**config.mk**
```make
export PLATFORM = ihp-sg13g2
export DESIGN_NAME = pc_branch_unit
export DESIGN_NICKNAME = d
export VERILOG_FILES = /design/src/rtl/pc_branch_unit_pkg.sv /design/src/rtl/pc_branch_unit_branch_cond.sv /design/src/rtl/pc_branch_unit.sv
export SDC_FILE = /design/constraint.sdc
export NUM_CORES = 1
export LEC_CHECK = 0
export ABC_AREA = 1
export BUFFER_PORTS_ARGS = -buffer_cell sg13g2_buf_2
export CAP_MARGIN = 40
export CORE_AREA = 30 30 93 96
export CTS_CLUSTER_SIZE = 4
export DETAILED_ROUTE_END_ITERATION = 16
export DIE_AREA = 0 0 123 126
export PLACE_DENSITY_LB_ADDON = 0.08
export SKIP_CTS_REPAIR_TIMING = 1
export SKIP_LAST_GASP = 1
export SLEW_MARGIN = 20
export SYNTH_ARGS = -nofsm -noshare
export SYNTH_HDL_FRONTEND = slang
export SYNTH_SLANG_ARGS = --single-unit
export TNS_END_PERCENT = 5
```
**constraint.sdc**
```tcl
create_clock -name clk -period 1.7 [get_ports clk]
set_clock_uncertainty 0.1 [all_clocks]
set_input_delay 0.34 -clock clk [delete_from_list [all_inputs] [get_ports clk]]
set_output_delay 0.34 -clock clk [all_outputs]
set_load 0.005 [all_outputs]
```
**src/rtl/pc_branch_unit_pkg.sv**
```systemverilog
// pc_branch_unit_pkg: shared FSM state encodings and default parameters.
// Latency: n/a (definitions only).
// Backpressure: n/a.
package pc_branch_unit_pkg;

  typedef enum logic [1:0] {
    ST_FETCH = 2'b00,
    ST_EXEC  = 2'b01,
    ST_HALT  = 2'b10
  } pc_state_t;

  localparam int         PC_W_DEF     = 8;
  localparam logic [7:0] PC_RESET_DEF = 8'h00;

endpackage

```
**src/rtl/pc_branch_unit_branch_cond.sv**
```systemverilog
// branchCond: decides whether the decoded branch is taken.
// Latency: combinational.
// Backpressure: none.
// Ports: bcf/bbf/buc decoder flags, carryFlag/borrowFlag ALU flags -> take.
module branchCond (
  input  logic bcf,
  input  logic bbf,
  input  logic buc,
  input  logic carryFlag,
  input  logic borrowFlag,
  output logic take
);

  assign take = buc | (bcf & carryFlag) | (bbf & borrowFlag);

endmodule

```
**src/rtl/pc_branch_unit.sv**
```systemverilog
// pc_branch_unit: PC register, relative branch resolution, output-pin source select.
// Latency: step at edge N -> pc/outSelPc/branchTaken updated at edge N+1; outPins combinational.
// Backpressure: step is ignored (not queued) while busy; one instruction per 2 cycles max.
// Ports: clk, rst (async active-high), step, decoder flags bcf/bbf/buc/toggleOut,
//        ALU carryFlag/borrowFlag, r3Val offset -> pc, outSelPc, outPins, branchTaken, busy, halted.
// Build option: define PC_HALT_DETECT_EN to halt on a taken zero-offset branch.
module pc_branch_unit
  import pc_branch_unit_pkg::*;
#(
  parameter int            PC_W     = PC_W_DEF,
  parameter logic [PC_W-1:0] PC_RESET = PC_W'(PC_RESET_DEF)
) (
  input  logic            clk,
  input  logic            rst,
  input  logic            step,
  input  logic            bcf,
  input  logic            bbf,
  input  logic            buc,
  input  logic            toggleOut,
  input  logic            carryFlag,
  input  logic            borrowFlag,
  input  logic [PC_W-1:0] r3Val,
  output logic [PC_W-1:0] pc,
  output logic            outSelPc,
  output logic [PC_W-1:0] outPins,
  output logic            branchTaken,
  output logic            busy,
  output logic            halted
);

  pc_state_t       state, state_nxt;
  logic [PC_W-1:0] pc_nxt;
  logic            sel_nxt;
  logic            bt_nxt;
  logic            take;

  branchCond u_branch_cond (
    .bcf        (bcf),
    .bbf        (bbf),
    .buc        (buc),
    .carryFlag  (carryFlag),
    .borrowFlag (borrowFlag),
    .take       (take)
  );

  always_ff @(posedge clk or posedge rst) begin
    if (rst) begin
      state       <= ST_FETCH;
      pc          <= PC_RESET;
      outSelPc    <= 1'b0;
      branchTaken <= 1'b0;
    end else begin
      state       <= state_nxt;
      pc          <= pc_nxt;
      outSelPc    <= sel_nxt;
      branchTaken <= bt_nxt;
    end
  end

  always_comb begin
    state_nxt = state;
    pc_nxt    = pc;
    sel_nxt   = outSelPc;
    bt_nxt    = 1'b0;
    case (state)
      ST_FETCH: begin
        if (step) state_nxt = ST_EXEC;
      end
      ST_EXEC: begin
        state_nxt = ST_FETCH;
        // A taken branch owns the PC even when toggleOut is also set.
        if (take) begin
          pc_nxt = pc + r3Val;
          bt_nxt = 1'b1;
`ifdef PC_HALT_DETECT_EN
          // Zero offset is a self-loop: park the machine instead of spinning.
          if (r3Val == '0) state_nxt = ST_HALT;
`endif
        end else begin
          pc_nxt = pc + PC_W'(1);
        end
        if (toggleOut) sel_nxt = ~outSelPc;
      end
      ST_HALT: begin
        state_nxt = ST_HALT;
      end
      default: begin
        state_nxt = ST_FETCH;
      end
    endcase
  end

  assign outPins = outSelPc ? pc : r3Val;
  assign busy    = (state != ST_FETCH);

`ifdef PC_HALT_DETECT_EN
  assign halted = (state == ST_HALT);
`else
  assign halted = 1'b0;
`endif

endmodule

```
; Word-level counts from Yosys, hierarchy flattened
; Cells that the tools add are included.
; W data, S select, Z words.
[op_classes]
n_bitwise = 5
shift = 0
n_lt_le_gt_ge = 0
div = 0
n_eq_ne = 3
n_mul = 0
mux = 6
n_reduce_logical = 3
add_sub_neg = 2
[ops]
columns = op, count
row1 = $mux W8, 2
row2 = $add A8 B1 Y8 const B, 1
row3 = $add A8 B8 Y8, 1
row4 = $pmux W2 S2, 1
row5 = $and A1 B1 Y1, 2
row6 = $eq A2 B1 Y1 const B, 1
row7 = $eq A2 B2 Y1 const B, 1
row8 = $logic_not A2 Y1, 1
row9 = $mux W1, 2
row10 = $mux W2, 1
row11 = $ne A2 B2 Y1 const B, 1
row12 = $or A1 B1 Y1, 2
row13 = $reduce_and A2 Y1, 1
row14 = $reduce_bool A2 Y1, 1
row15 = $not A1 Y1, 1
[totals]
mem_bits_ro = 0
elab_cells = 23
ramBits = 0
register_bits = 12
mem_count = 0
inputBits = 17
latchBits = 0
out_inout_bits = 20

; Logic depth before layout (Yosys ltp)
; Gate-level depths: netlist of the first run.
[depth]
word_depth = 5
mapped_depth = 19
depth_no_buf = 18

; Hierarchy
; A second synthesis of the first run with hierarchy kept.
[hier_totals]
hier_cells = 103
hier_area_um2 = 1511.4
[modules_own_cells]
columns = mod, instances, cells_per_inst, area_per_inst_um2, seq_area_each_um2
row1 = pc_branch_unit, 1, 99, 1476.9, 587.9
row2 = branchCond, 1, 4, 34.5, 0.0

; Worst setup path after synthesis of the first run
; Ideal clock, no wire load.
[synth_timing]
kind = input to register
start = input borrowFlag
end = register pc[7]
required_ps = 1483
setup_time_ps = 117
cell_stages = 18
n_path_buf = 1
path_slack_ps = 157
arrival_ps = 1326
cell_sequence = nand2_2 -> nand3_1 -> buf_4 -> nand2_2 -> nand2_2 -> o21ai_1 -> nand2_1 -> nand2_2 -> nand2_2 -> nand2_2 -> nand2_2 -> nand2_2 -> nand2_2 -> nand2_2 -> nand2_2 -> nand3_1 -> nand3_1 -> nand2_1
[synth_between]
elab_chain_cells = 3
[synth_rtl]
columns = item, line
row1 = "start, declared", pc_branch_unit.sv:21  ; input logic borrowFlag,
row2 = $and A1 B1 Y1, pc_branch_unit_branch_cond.sv:14  ; assign take = buc | (bcf & carryFlag) | (bbf & borrowFlag);
row3 = $or A1 B1 Y1, pc_branch_unit_branch_cond.sv:14
row4 = $mux W8, pc_branch_unit.sv:72  ; if (take) begin
row5 = "end signal, assigned", pc_branch_unit.sv:54  ; pc <= pc_nxt;
row6 = "end, declared", pc_branch_unit.sv:23  ; output logic [PC_W-1:0] pc,
; Every way passes these cells.
; A chain may end at the register's enable or synchronous reset.

; Final worst setup path of the first run
; Same ends and word-level chain as after synthesis.

==> results of run 1 <==
## layout by cell type, fill, tap and decap left out, drive strengths merged, types with 3 or more instances in the layout
cell / synthesis / layout
nand3: 9 / 9
o21ai: 3 / 3
nor2: 9 / 9
xnor2: 8 / 8
dfrbpq: 12 / 12
buf: 5 / 51
a21oi: 13 / 13
nor2b: 7 / 7
inv: 7 / 7
nand2: 21 / 21
mux2: 6 / 6
## report_power, final
part,total (mW),internal [mW],switching [mW]
sequential,0.597,0.518,0.0797
combinational,0.593,0.321,0.272
clock,0.0943,0.0355,0.0587
## final timing paths
| kind | start | endpoint | slack (ns) |
|---|---|---|---|
| setup / recovery | borrowFlag | pc[7]$_DFFE_PP0P_ | 0.14 |
| hold / removal | state[0]$_DFFE_PP0P_ | state[1]$_DFFE_PP0P_ | 0.16 |
| setup reg to reg | pc[1]$_DFFE_PP0P_ | pc[7]$_DFFE_PP0P_ | 0.37 |
| hold reg to reg | state[0]$_DFFE_PP0P_ | state[1]$_DFFE_PP0P_ | 0.16 |
| max in group asynchronous | rst | state[0]$_DFFE_PP0P_ | 0.84 |
| min in group asynchronous | rst | branchTaken$_DFF_PP0_ | 0.41 |
## worst max-delay path: stages
cell and delay, ns:
buf_2 0.06, nand2_2 0.03, nand3_1 0.09, buf_2 0.13, buf_1 0.11, nand3_1 0.07
nor2b_1 0.15, nand2_2 0.08, nand2_2 0.05, nand2_2 0.05, nand2_2 0.05, nand2_2 0.05
nand2_2 0.05, nand2_2 0.06, nand3_1 0.04, nand3_1 0.08, nand2_1 0.04
## state kept, by name, summed over array words and instances (netlist names)
register / flops
outSelPc: 1
branchTaken: 1
state: 2
pc: 8
## cells by family (layout without fill, tap and decap cells)
| logic type | count (synthesis) | in the layout |
|---|---|---|
| AO/OA/AOI/OAI | 16 | 16 |
| AND/OR/NAND/NOR | 47 | 47 |
| buffers and inverters | 12 | 58 |
| flip-flops | 12 | 12 |
| multiplexers | 6 | 6 |
| XOR/XNOR | 9 | 9 |
| other | 1 | 1 |
## final cells by class
| type | instances | share of cell area |
|---|---|---|
| timing repair buffer | 48 | 0.219 |
| inverter | 7 | 0.0221 |
| sequential | 12 | 0.312 |
| multi-input combinational | 78 | 0.428 |
| tie | 1 | 0.00385 |
| clock buffer | 3 | 0.0144 |
## routing by layer
layer | routed length, um | global-route usage | vias up
Metal4 | 2 | 0 | 0
Metal1 | - | - | 433
Metal2 | 1880 | 0.0738 | 318
Metal5 | 0 | 0 | -
Metal3 | 1510 | 0.0480 | 2
## metrics by stage
step                total power, mW  hold slack, ns  area (sq um)  worst slack [ns]
floorplan                     0.952           0.131          1500             0.157
global placement               1.21           0.135          1860          -0.00586
detailed placement             1.22           0.140          1860           -0.0335
CTS                            1.31           0.160          1890             0.137
global route                   1.38           0.168          1890           0.00881
finish                         1.28           0.159          1890             0.143
==> metrics, run 1 <==
highest clock rate=0.642 GHz; Tmin final=roughly 1.6 ns; Final ANT Viol Nets=0; top-area cell type share of the netlist area=0.393; Initial DRC Count=23; sum of negative setup slack=0 ns; Die Y=~130 um; Data required, critical path=about 1.7 ns; Worst-Margin Slew=~0.19 ns; Hold Path Class=reg -> reg; final WL=3.39 mm; DRC=0; H-tree lvl count=1; Tot GR Track Use=0.0296; vias in the first global route=just under 800; crit path DAT=1.51 ns; Synth Register Bits=12; Worst setup EP type=flop; Clock Latency Late Sink=0.17 ns; final non-filler cell total=between 100 and 150; # nets final=168; CTS tree=built; row count=17; IO buf count=35; startpoint types=input pin; Die X=~120 um; FF/Latch Area=588 sq um; Layout area overhead=26.1%; first-pass GRT wire length=roughly 5.1 mm; top cells by count, synth=a21oi_1, nand2_2, dfrbpq_1; syn_nets=between 100 and 150; post-synthesis cell type with the largest combined area=dfrbpq_1; status=finished clean; Reg2Reg Depth=14; via/cell ratio=5.05; I/O pins=37; TritonCTS Buffers=3; synth unique cells=18; syn_area_per_cell=14.5 sq um; fillers=approximately 260; simple-gate share of the synthesized area=0.283; P_leak=between 100 and 150 nW; pins over their fanout limit=0; post-layout util=0.470; Initial Util=0.373; Post-synth top flop=dfrbpq_1; Final Setup Violations=0; Pwr Density=about 680 mW/mm^2; Post-Syn Area=between 0.001 and 0.0015 sq mm; post-synthesis cell count=103; pin count of the biggest net entering global routing=9; post-synthesis mux area share=0.0728; Final Wtd Congestion=around 0.52; Final HPWL DP=slightly below 3 mm; first-pass iteration count of the detailed router=4; clock root cell=buf_2; Sinks on Clock Net=12; Fin. Hold Viols=0; ranking of synthesized cells by area=dfrbpq_1, nand2_2, a21oi_1; clk slew on worst S/H paths=roughly 0.070 ns; Via Count=753; initial antenna violation count=0; RSZ-0062 raised after global routing=no; Tap Cells=0; multi-input logic area=about 810 sq um; Hold Crit Depth=1; compound-cell area share of the yosys netlist=0.0971; CORE AREA=between 0.004 and 0.005 sq mm; CP max FO=6; Max Cap Violations=0; Die Footprint=~0.015 sq mm; Setup CP Type=in -> reg; WL per Instance=22.7 um; main combinational cell family by area after synthesis=simple AND/OR/NAND/NOR gates; maximum root-to-sink buffer count=2; global route total overflow=0; Ys Warns=1; ANT cells=0; Max Slew Vio Count=0; maximum VDD drop=between 4000 and 5000 uV; dpl cells=146; part of the cycle the worst path needs=0.916; post-synthesis sequential area ratio=0.393; share of layout cells above drive strength 1=0.369; post-synthesis xor/xnor area fraction=0.0874; relative slew slack=0.926
(Power assumes the default switching activity.)
==> run 2, diff against run 1 <==
--- a/config.mk
+++ b/config.mk
@@ -9,6 +9,7 @@
 export BUFFER_PORTS_ARGS = -buffer_cell sg13g2_buf_2
 export CAP_MARGIN = 40
 export CORE_AREA = 30 30 93 96
+export CTS_BUF_LIST = sg13g2_buf_16
 export CTS_CLUSTER_SIZE = 4
 export DETAILED_ROUTE_END_ITERATION = 16
 export DIE_AREA = 0 0 123 126
==> metrics, run 2 (synthesis gave the netlist of run 1 again) <==
Tot GR Track Use=0.0302 (+0.000580); highest clock rate=0.633 GHz (-1.4%); Final Setup Violations=0 (unchanged); row count=17 (unchanged); Critical Path Slowest Stage Cell=nor2b_2; WL Metal3=1.53 mm (+1.1%); combinational fraction of design power=0.395 (-0.067); clock root cell=buf_16; max FFs per register=8 (unchanged); # nets final=172 (+2.4%); Setup CP Type=in -> reg; maximum VDD drop=5170 uV (+21%); ANT cells=0 (unchanged); vias in the first global route=792 (+0.64%); first-pass GRT wire length=5.13 mm (+1.4%); Max Cap Violations=0 (unchanged); Critical Path Source=borrowFlag; r2r startpoint=pc[1]$_DFFE_PP0P_; clock share of power=0.218 (+0.145); crit path DAT=1.48 ns (-0.03 ns); part of the cycle the worst path needs=0.929 (+0.0131); Fin. Hold Viols=0 (unchanged); FF-to-FF End=pc[7]$_DFFE_PP0P_; hold_ws=0.144 ns (-0.0151 ns); status=finished clean; Final HPWL DP=2.93 mm (unchanged); DRC=0 (unchanged); cells along the critical path=buf_2 -> nand2_2 -> nand3_1 -> buf_2 -> buf_1 -> nand3_1 -> nor2b_2 -> nand2_2 -> nand2_2 -> nand2_2 -> nand2_2 -> nand2_2 -> nand2_2 -> nand2_2 -> nand2_2 -> nand2_2 -> nand3_1 -> nand2_1; Initial DRC Count=29 (+26%); CTS tree=built; Worst setup EP type=flop; Die Footprint=0.0155 sq mm (unchanged); clk slew on worst S/H paths=0.02 ns (-0.05 ns); Worst-Margin Slew=0.185 ns (-0.00107 ns); Max Slew Vio Count=0 (unchanged); FF/Latch Area=588 sq um (unchanged); WL per Instance=22.8 um (+0.46%); Setup crit end=pc[7]$_DFFE_PP0P_; Tmin final=1.58 ns (+0.0223 ns); Reg2Reg Depth=15 (+1); Data required, critical path=1.60 ns (-0.06 ns); switching share of total power=0.285 (-0.0348); share of layout cells above drive strength 1=0.373 (+0.00342); Largest Register=pc; I/O pins=37 (unchanged); Initial Util=0.373 (unchanged); CP max FO=6 (unchanged); global route total overflow=0 (unchanged); Die X=123 um (unchanged); multi-input logic area=816 sq um (+1.1%); most used cell, CP=nand2_2; P_int=1.11 mW (+27%); Final ANT Viol Nets=0 (unchanged); TritonCTS Buffers=3 (unchanged); via/cell ratio=4.97 (-1.6%); Layout area overhead=35.9%; Hold Path Class=reg -> reg; Via Count=761 (+1.1%); commonest non-fill, non-tap cell in the layout=buf_2; Largest regs=pc (8), state (2); final WL=3.49 mm (+3.2%); Final Wtd Congestion=0.522 (unchanged); IO buf count=35 (unchanged); startpoint types=input pin; P_leak=136 nW (-3.4%); CP max stage delay=0.13 ns (-0.02 ns); wl on Metal2=1.97 mm (+4.9%); Sinks on Clock Net=12 (unchanged); CORE AREA=0.00401 sq mm (unchanged); maximum root-to-sink buffer count=2 (unchanged); pin count of the biggest net entering global routing=9 (unchanged); pins over their fanout limit=0 (unchanged); fillers=250 (-4.6%); top sig layer=Metal3; Pwr Density=766 mW/mm^2 (+12%); most frequent cells in the layout=buf_2, buf_1, nand2_2, a21oi_1, dfrbpq_1; Die Y=126 um (unchanged); H-tree lvl count=1 (unchanged); Reg power frac=0.387 (-0.078); r2r setup slk=0.41 ns (+0.04 ns); initial antenna violation count=0 (unchanged); Clock Latency Late Sink=0.12 ns (-0.05 ns); routed wl Metal4=0 um (-100%); relative slew slack=0.926 (about the same); first-pass iteration count of the detailed router=4 (unchanged); Sw Pwr=0.443 mW (+8.0%); total power=1.56 mW (+21%); Tap Cells=0 (unchanged)
==> run 2: changes by cell type in the layout (fill, tap and decap cells not counted), sizes merged <==
cell  before  now
buf       51   55
==> run 2: metal layers <==
metal,vias up,global-route usage
Metal1,442,-
Metal2,319,0.0768
Metal3,0,0.0477
Metal4,0,0
Metal5,-,0
==> run 2: power groups by stage <==
stage	registers [mW]	logic [mW]	clock network, mW
finish	0.603	0.614	0.340
CTS	0.604	0.616	0.342
detailed placement	0.606	0.610	0
global placement	0.604	0.601	0
floorplan	0.584	0.368	0
global route	0.619	0.689	0.350
==> run 2: worst max-delay path: cells and delay by family <==
family	cells	cell delay [ns]
buf+inv	3	0.29
simple gates	15	0.86
==> run 2: layout make-up <==
cell class,count,share of cell area
clock buffer,3,0.0670
inverter,7,0.0205
multi-input combinational,78,0.402
sequential,12,0.289
tie,1,0.00357
timing repair buffer,52,0.218
==> run 2: stage by stage <==
stage / utilization / cell area (sq um) / std cells / worst slack, ns / setup TNS (ns)
detailed placement: 0.463 / 1860 / 146 / -0.0335 / -0.0335
finish: 0.507 / 2030 / 153 / 0.121 / 0
global route: 0.507 / 2030 / 153 / -0.00349 / -0.00349
floorplan: - / 1500 / 103 / 0.157 / 0
global placement: 0.463 / 1860 / 146 / -0.00586 / -0.00586
CTS: 0.497 / 1990 / 149 / 0.0772 / 0
==> run 2: how the worst min path moves through the flow <==
stage                                     from              endpoint  cells past startpoint
final                     state[0]$_DFFE_PP0P_  state[1]$_DFFE_PP0P_                      1
after global placement    state[0]$_DFFE_PP0P_  state[1]$_DFFE_PP0P_                      1
after floorplan           state[0]$_DFFE_PP0P_  state[1]$_DFFE_PP0P_                      1
after global routing      state[0]$_DFFE_PP0P_  state[1]$_DFFE_PP0P_                      1
after detailed placement  state[0]$_DFFE_PP0P_  state[1]$_DFFE_PP0P_                      1
after CTS                 state[0]$_DFFE_PP0P_  state[1]$_DFFE_PP0P_                      1
==> run 3, diff against run 2 <==
--- a/config.mk
+++ b/config.mk
@@ -19,5 +19,6 @@
 export SLEW_MARGIN = 20
 export SYNTH_ARGS = -nofsm -noshare
 export SYNTH_HDL_FRONTEND = slang
+export SYNTH_HIERARCHICAL = 1
 export SYNTH_SLANG_ARGS = --single-unit
 export TNS_END_PERCENT = 5
==> metrics, run 3 <==
status=finished clean; CORE AREA=0.00401 sq mm (unchanged); I/O pins=37 (unchanged); most used cell, CP=nand2_2; Initial Util=0.377 (+0.00407); final non-filler cell total=152 (-0.65%); sum of negative setup slack=0 ns (unchanged); P_leak=134 nW (-1.5%); Die Y=126 um (unchanged); Final HPWL DP=3.07 mm (+4.7%); compound-cell area share of the yosys netlist=0.0900 (-0.00705); Post-Syn Area=0.00151 sq mm (+1.1%); Setup CP Type=in -> reg; ANT cells=0 (unchanged); syn_area_per_cell=14.7 sq um (+1.1%); via/cell ratio=4.93 (-0.93%); post-synthesis xor/xnor area fraction=0.0864 (-0.000944); pin count of the biggest net entering global routing=9 (unchanged); share of layout cells above drive strength 1=0.395 (+0.0222); maximum root-to-sink buffer count=2 (unchanged); Die Footprint=0.0155 sq mm (unchanged); CP max FO=8 (+2); Fin. Hold Viols=0 (unchanged); H-tree lvl count=1 (unchanged); commonest non-fill, non-tap cell in the layout=buf_2; Worst-Margin Slew=0.236 ns (+0.0509 ns); Final Wtd Congestion=0.510 (-2.3%); CTS tree=built; row count=17 (unchanged); highest clock rate=0.626 GHz (-1.1%); final WL=3.69 mm (+5.6%); Tot GR Track Use=0.0329 (+0.00271); Sinks on Clock Net=12 (unchanged); Layout area overhead=35.4%; fin area=0.00205 sq mm (+0.71%); Tmin final=1.60 ns (+0.0175 ns); Ys Warns=4 (+3); DRC=0 (unchanged); Worst setup EP type=flop; Critical Path Slowest Stage Cell=nor2b_2; post-synthesis sequential area ratio=0.389 (-0.00425); CP Buf/Inv Count=3 (unchanged); first-pass iteration count of the detailed router=3 (-1); Synth Register Bits=12 (unchanged); ranking of synthesized cells by area=dfrbpq_1, nand2_2, a21oi_1; post-layout util=0.510 (+0.00362); Hold Path Class=reg -> reg; crit path DAT=1.50 ns (+0.02 ns); Data required, critical path=1.61 ns (about the same); Max Slew Vio Count=0 (unchanged); top cells by count, synth=a21oi_1, nand2_2, dfrbpq_1; Largest Register=pc; main combinational cell family by area after synthesis=simple AND/OR/NAND/NOR gates; post-synthesis mux area share=0.0720 (-0.000787); cells along the critical path=buf_2 -> nand2_2 -> nand3_1 -> buf_8 -> buf_2 -> nand3_1 -> nor2b_2 -> nand2_2 -> nand2_2 -> nand2_2 -> nand2_2 -> nand2_2 -> nand2_2 -> nand2_2 -> nand3_1 -> nand3_1 -> nand2_1; global route total overflow=0 (unchanged); WL per Instance=24.3 um (+6.3%); # nets final=171 (-0.58%); post-synthesis cell type with the largest combined area=dfrbpq_1; Initial DRC Count=28 (-3.4%); most frequent cells in the layout=buf_2, nand2_2, a21oi_1, buf_1, dfrbpq_1; dpl cells=148 (+1.4%); clk slew on worst S/H paths=0.02 ns (about the same); Area after DPL=0.00190 sq mm (+2.4%); TritonCTS Buffers=3 (unchanged); post-synthesis cell count=103 (unchanged); synth unique cells=19 (+1); relative slew slack=0.906 (-0.0203); Final ANT Viol Nets=0 (unchanged); clock root cell=buf_16; RSZ-0062 raised after global routing=no; Max Cap Violations=0 (unchanged); Via Count=749 (-1.6%); simple-gate share of the synthesized area=0.294 (+0.0114); fillers=249 (-0.40%); syn_nets=120 (unchanged); Tap Cells=0 (unchanged); max FFs per register=8 (unchanged); initial antenna violation count=0 (unchanged); IO buf count=35 (unchanged); Final Setup Violations=0 (unchanged); Top delay family on crit path=simple AND/OR/NAND/NOR gates; CP max stage delay=0.15 ns (+0.02 ns); vias in the first global route=760 (-4.0%); pins over their fanout limit=0 (unchanged); Clock Latency Late Sink=0.12 ns (about the same); first-pass GRT wire length=5.37 mm (+4.8%); top-area cell type share of the netlist area=0.389 (-0.00425); Post-synth top flop=dfrbpq_1; startpoint types=input pin; total power=1.57 mW (+0.74%); part of the cycle the worst path needs=0.939 (+0.0103); Die X=123 um (unchanged); Largest regs=pc (8), state (2); Pwr Density=766 mW/mm^2 (about the same); maximum VDD drop=18,700 uV (+260%)
## run 3: kinds of logic (layout without fill, tap and decap cells)
family / count (synthesis) / in the layout
multiplexers: 6 / 6
AND/OR/NAND/NOR: 48 / 48
other: 1 / 1
AO/OA/AOI/OAI: 15 / 15
flip-flops: 12 / 12
XOR/XNOR: 9 / 9
buffers and inverters: 12 / 61
## run 3: per-stage QoR
step	worst slack (ns)	hold slack [ns]
after floorplan	0.0638	0.131
after global placement	-0.00385	0.145
after detailed placement	-0.0159	0.139
after CTS	0.106	0.152
after global routing	0.00672	0.162
final	0.104	0.147
## run 3: path summary, 6_finish.rpt
check	endpoint	cells past startpoint	slack (ns)	from
min reg2reg	state[1]$_DFFE_PP0P_	1	0.15	state[0]$_DFFE_PP0P_
min	state[1]$_DFFE_PP0P_	1	0.15	state[0]$_DFFE_PP0P_
max in group asynchronous	pc[2]$_DFFE_PP0P_	3	0.75	rst
min in group asynchronous	pc[7]$_DFFE_PP0P_	2	0.48	rst
max reg2reg	pc[7]$_DFFE_PP0P_	15	0.46	pc[2]$_DFFE_PP0P_
max	pc[7]$_DFFE_PP0P_	17	0.10	borrowFlag
## run 3: layout make-up
cell class              instances  area [sq um]  share of cell area
inverters                       8          50.8              0.0248
tie cells                       1          7.26             0.00355
clock buffers                   3           136              0.0665
flip-flops and latches         12           588               0.287
multi-input cells              78           820               0.401
repair buffers                 50           445               0.217
## run 3: per-layer routing
layer   GRT usage  vias up  wire length, um
Metal5          0        -                0
Metal2     0.0914      304             2160
Metal3     0.0462        6             1490
Metal4          0        0               36
Metal1          -      439                -
## run 3: report_power, final
group	switching [mW]	internal, mW	total (mW)
clock network	0.0889	0.257	0.346
logic	0.274	0.341	0.615
registers	0.0847	0.523	0.607
total	0.448	1.12	1.57
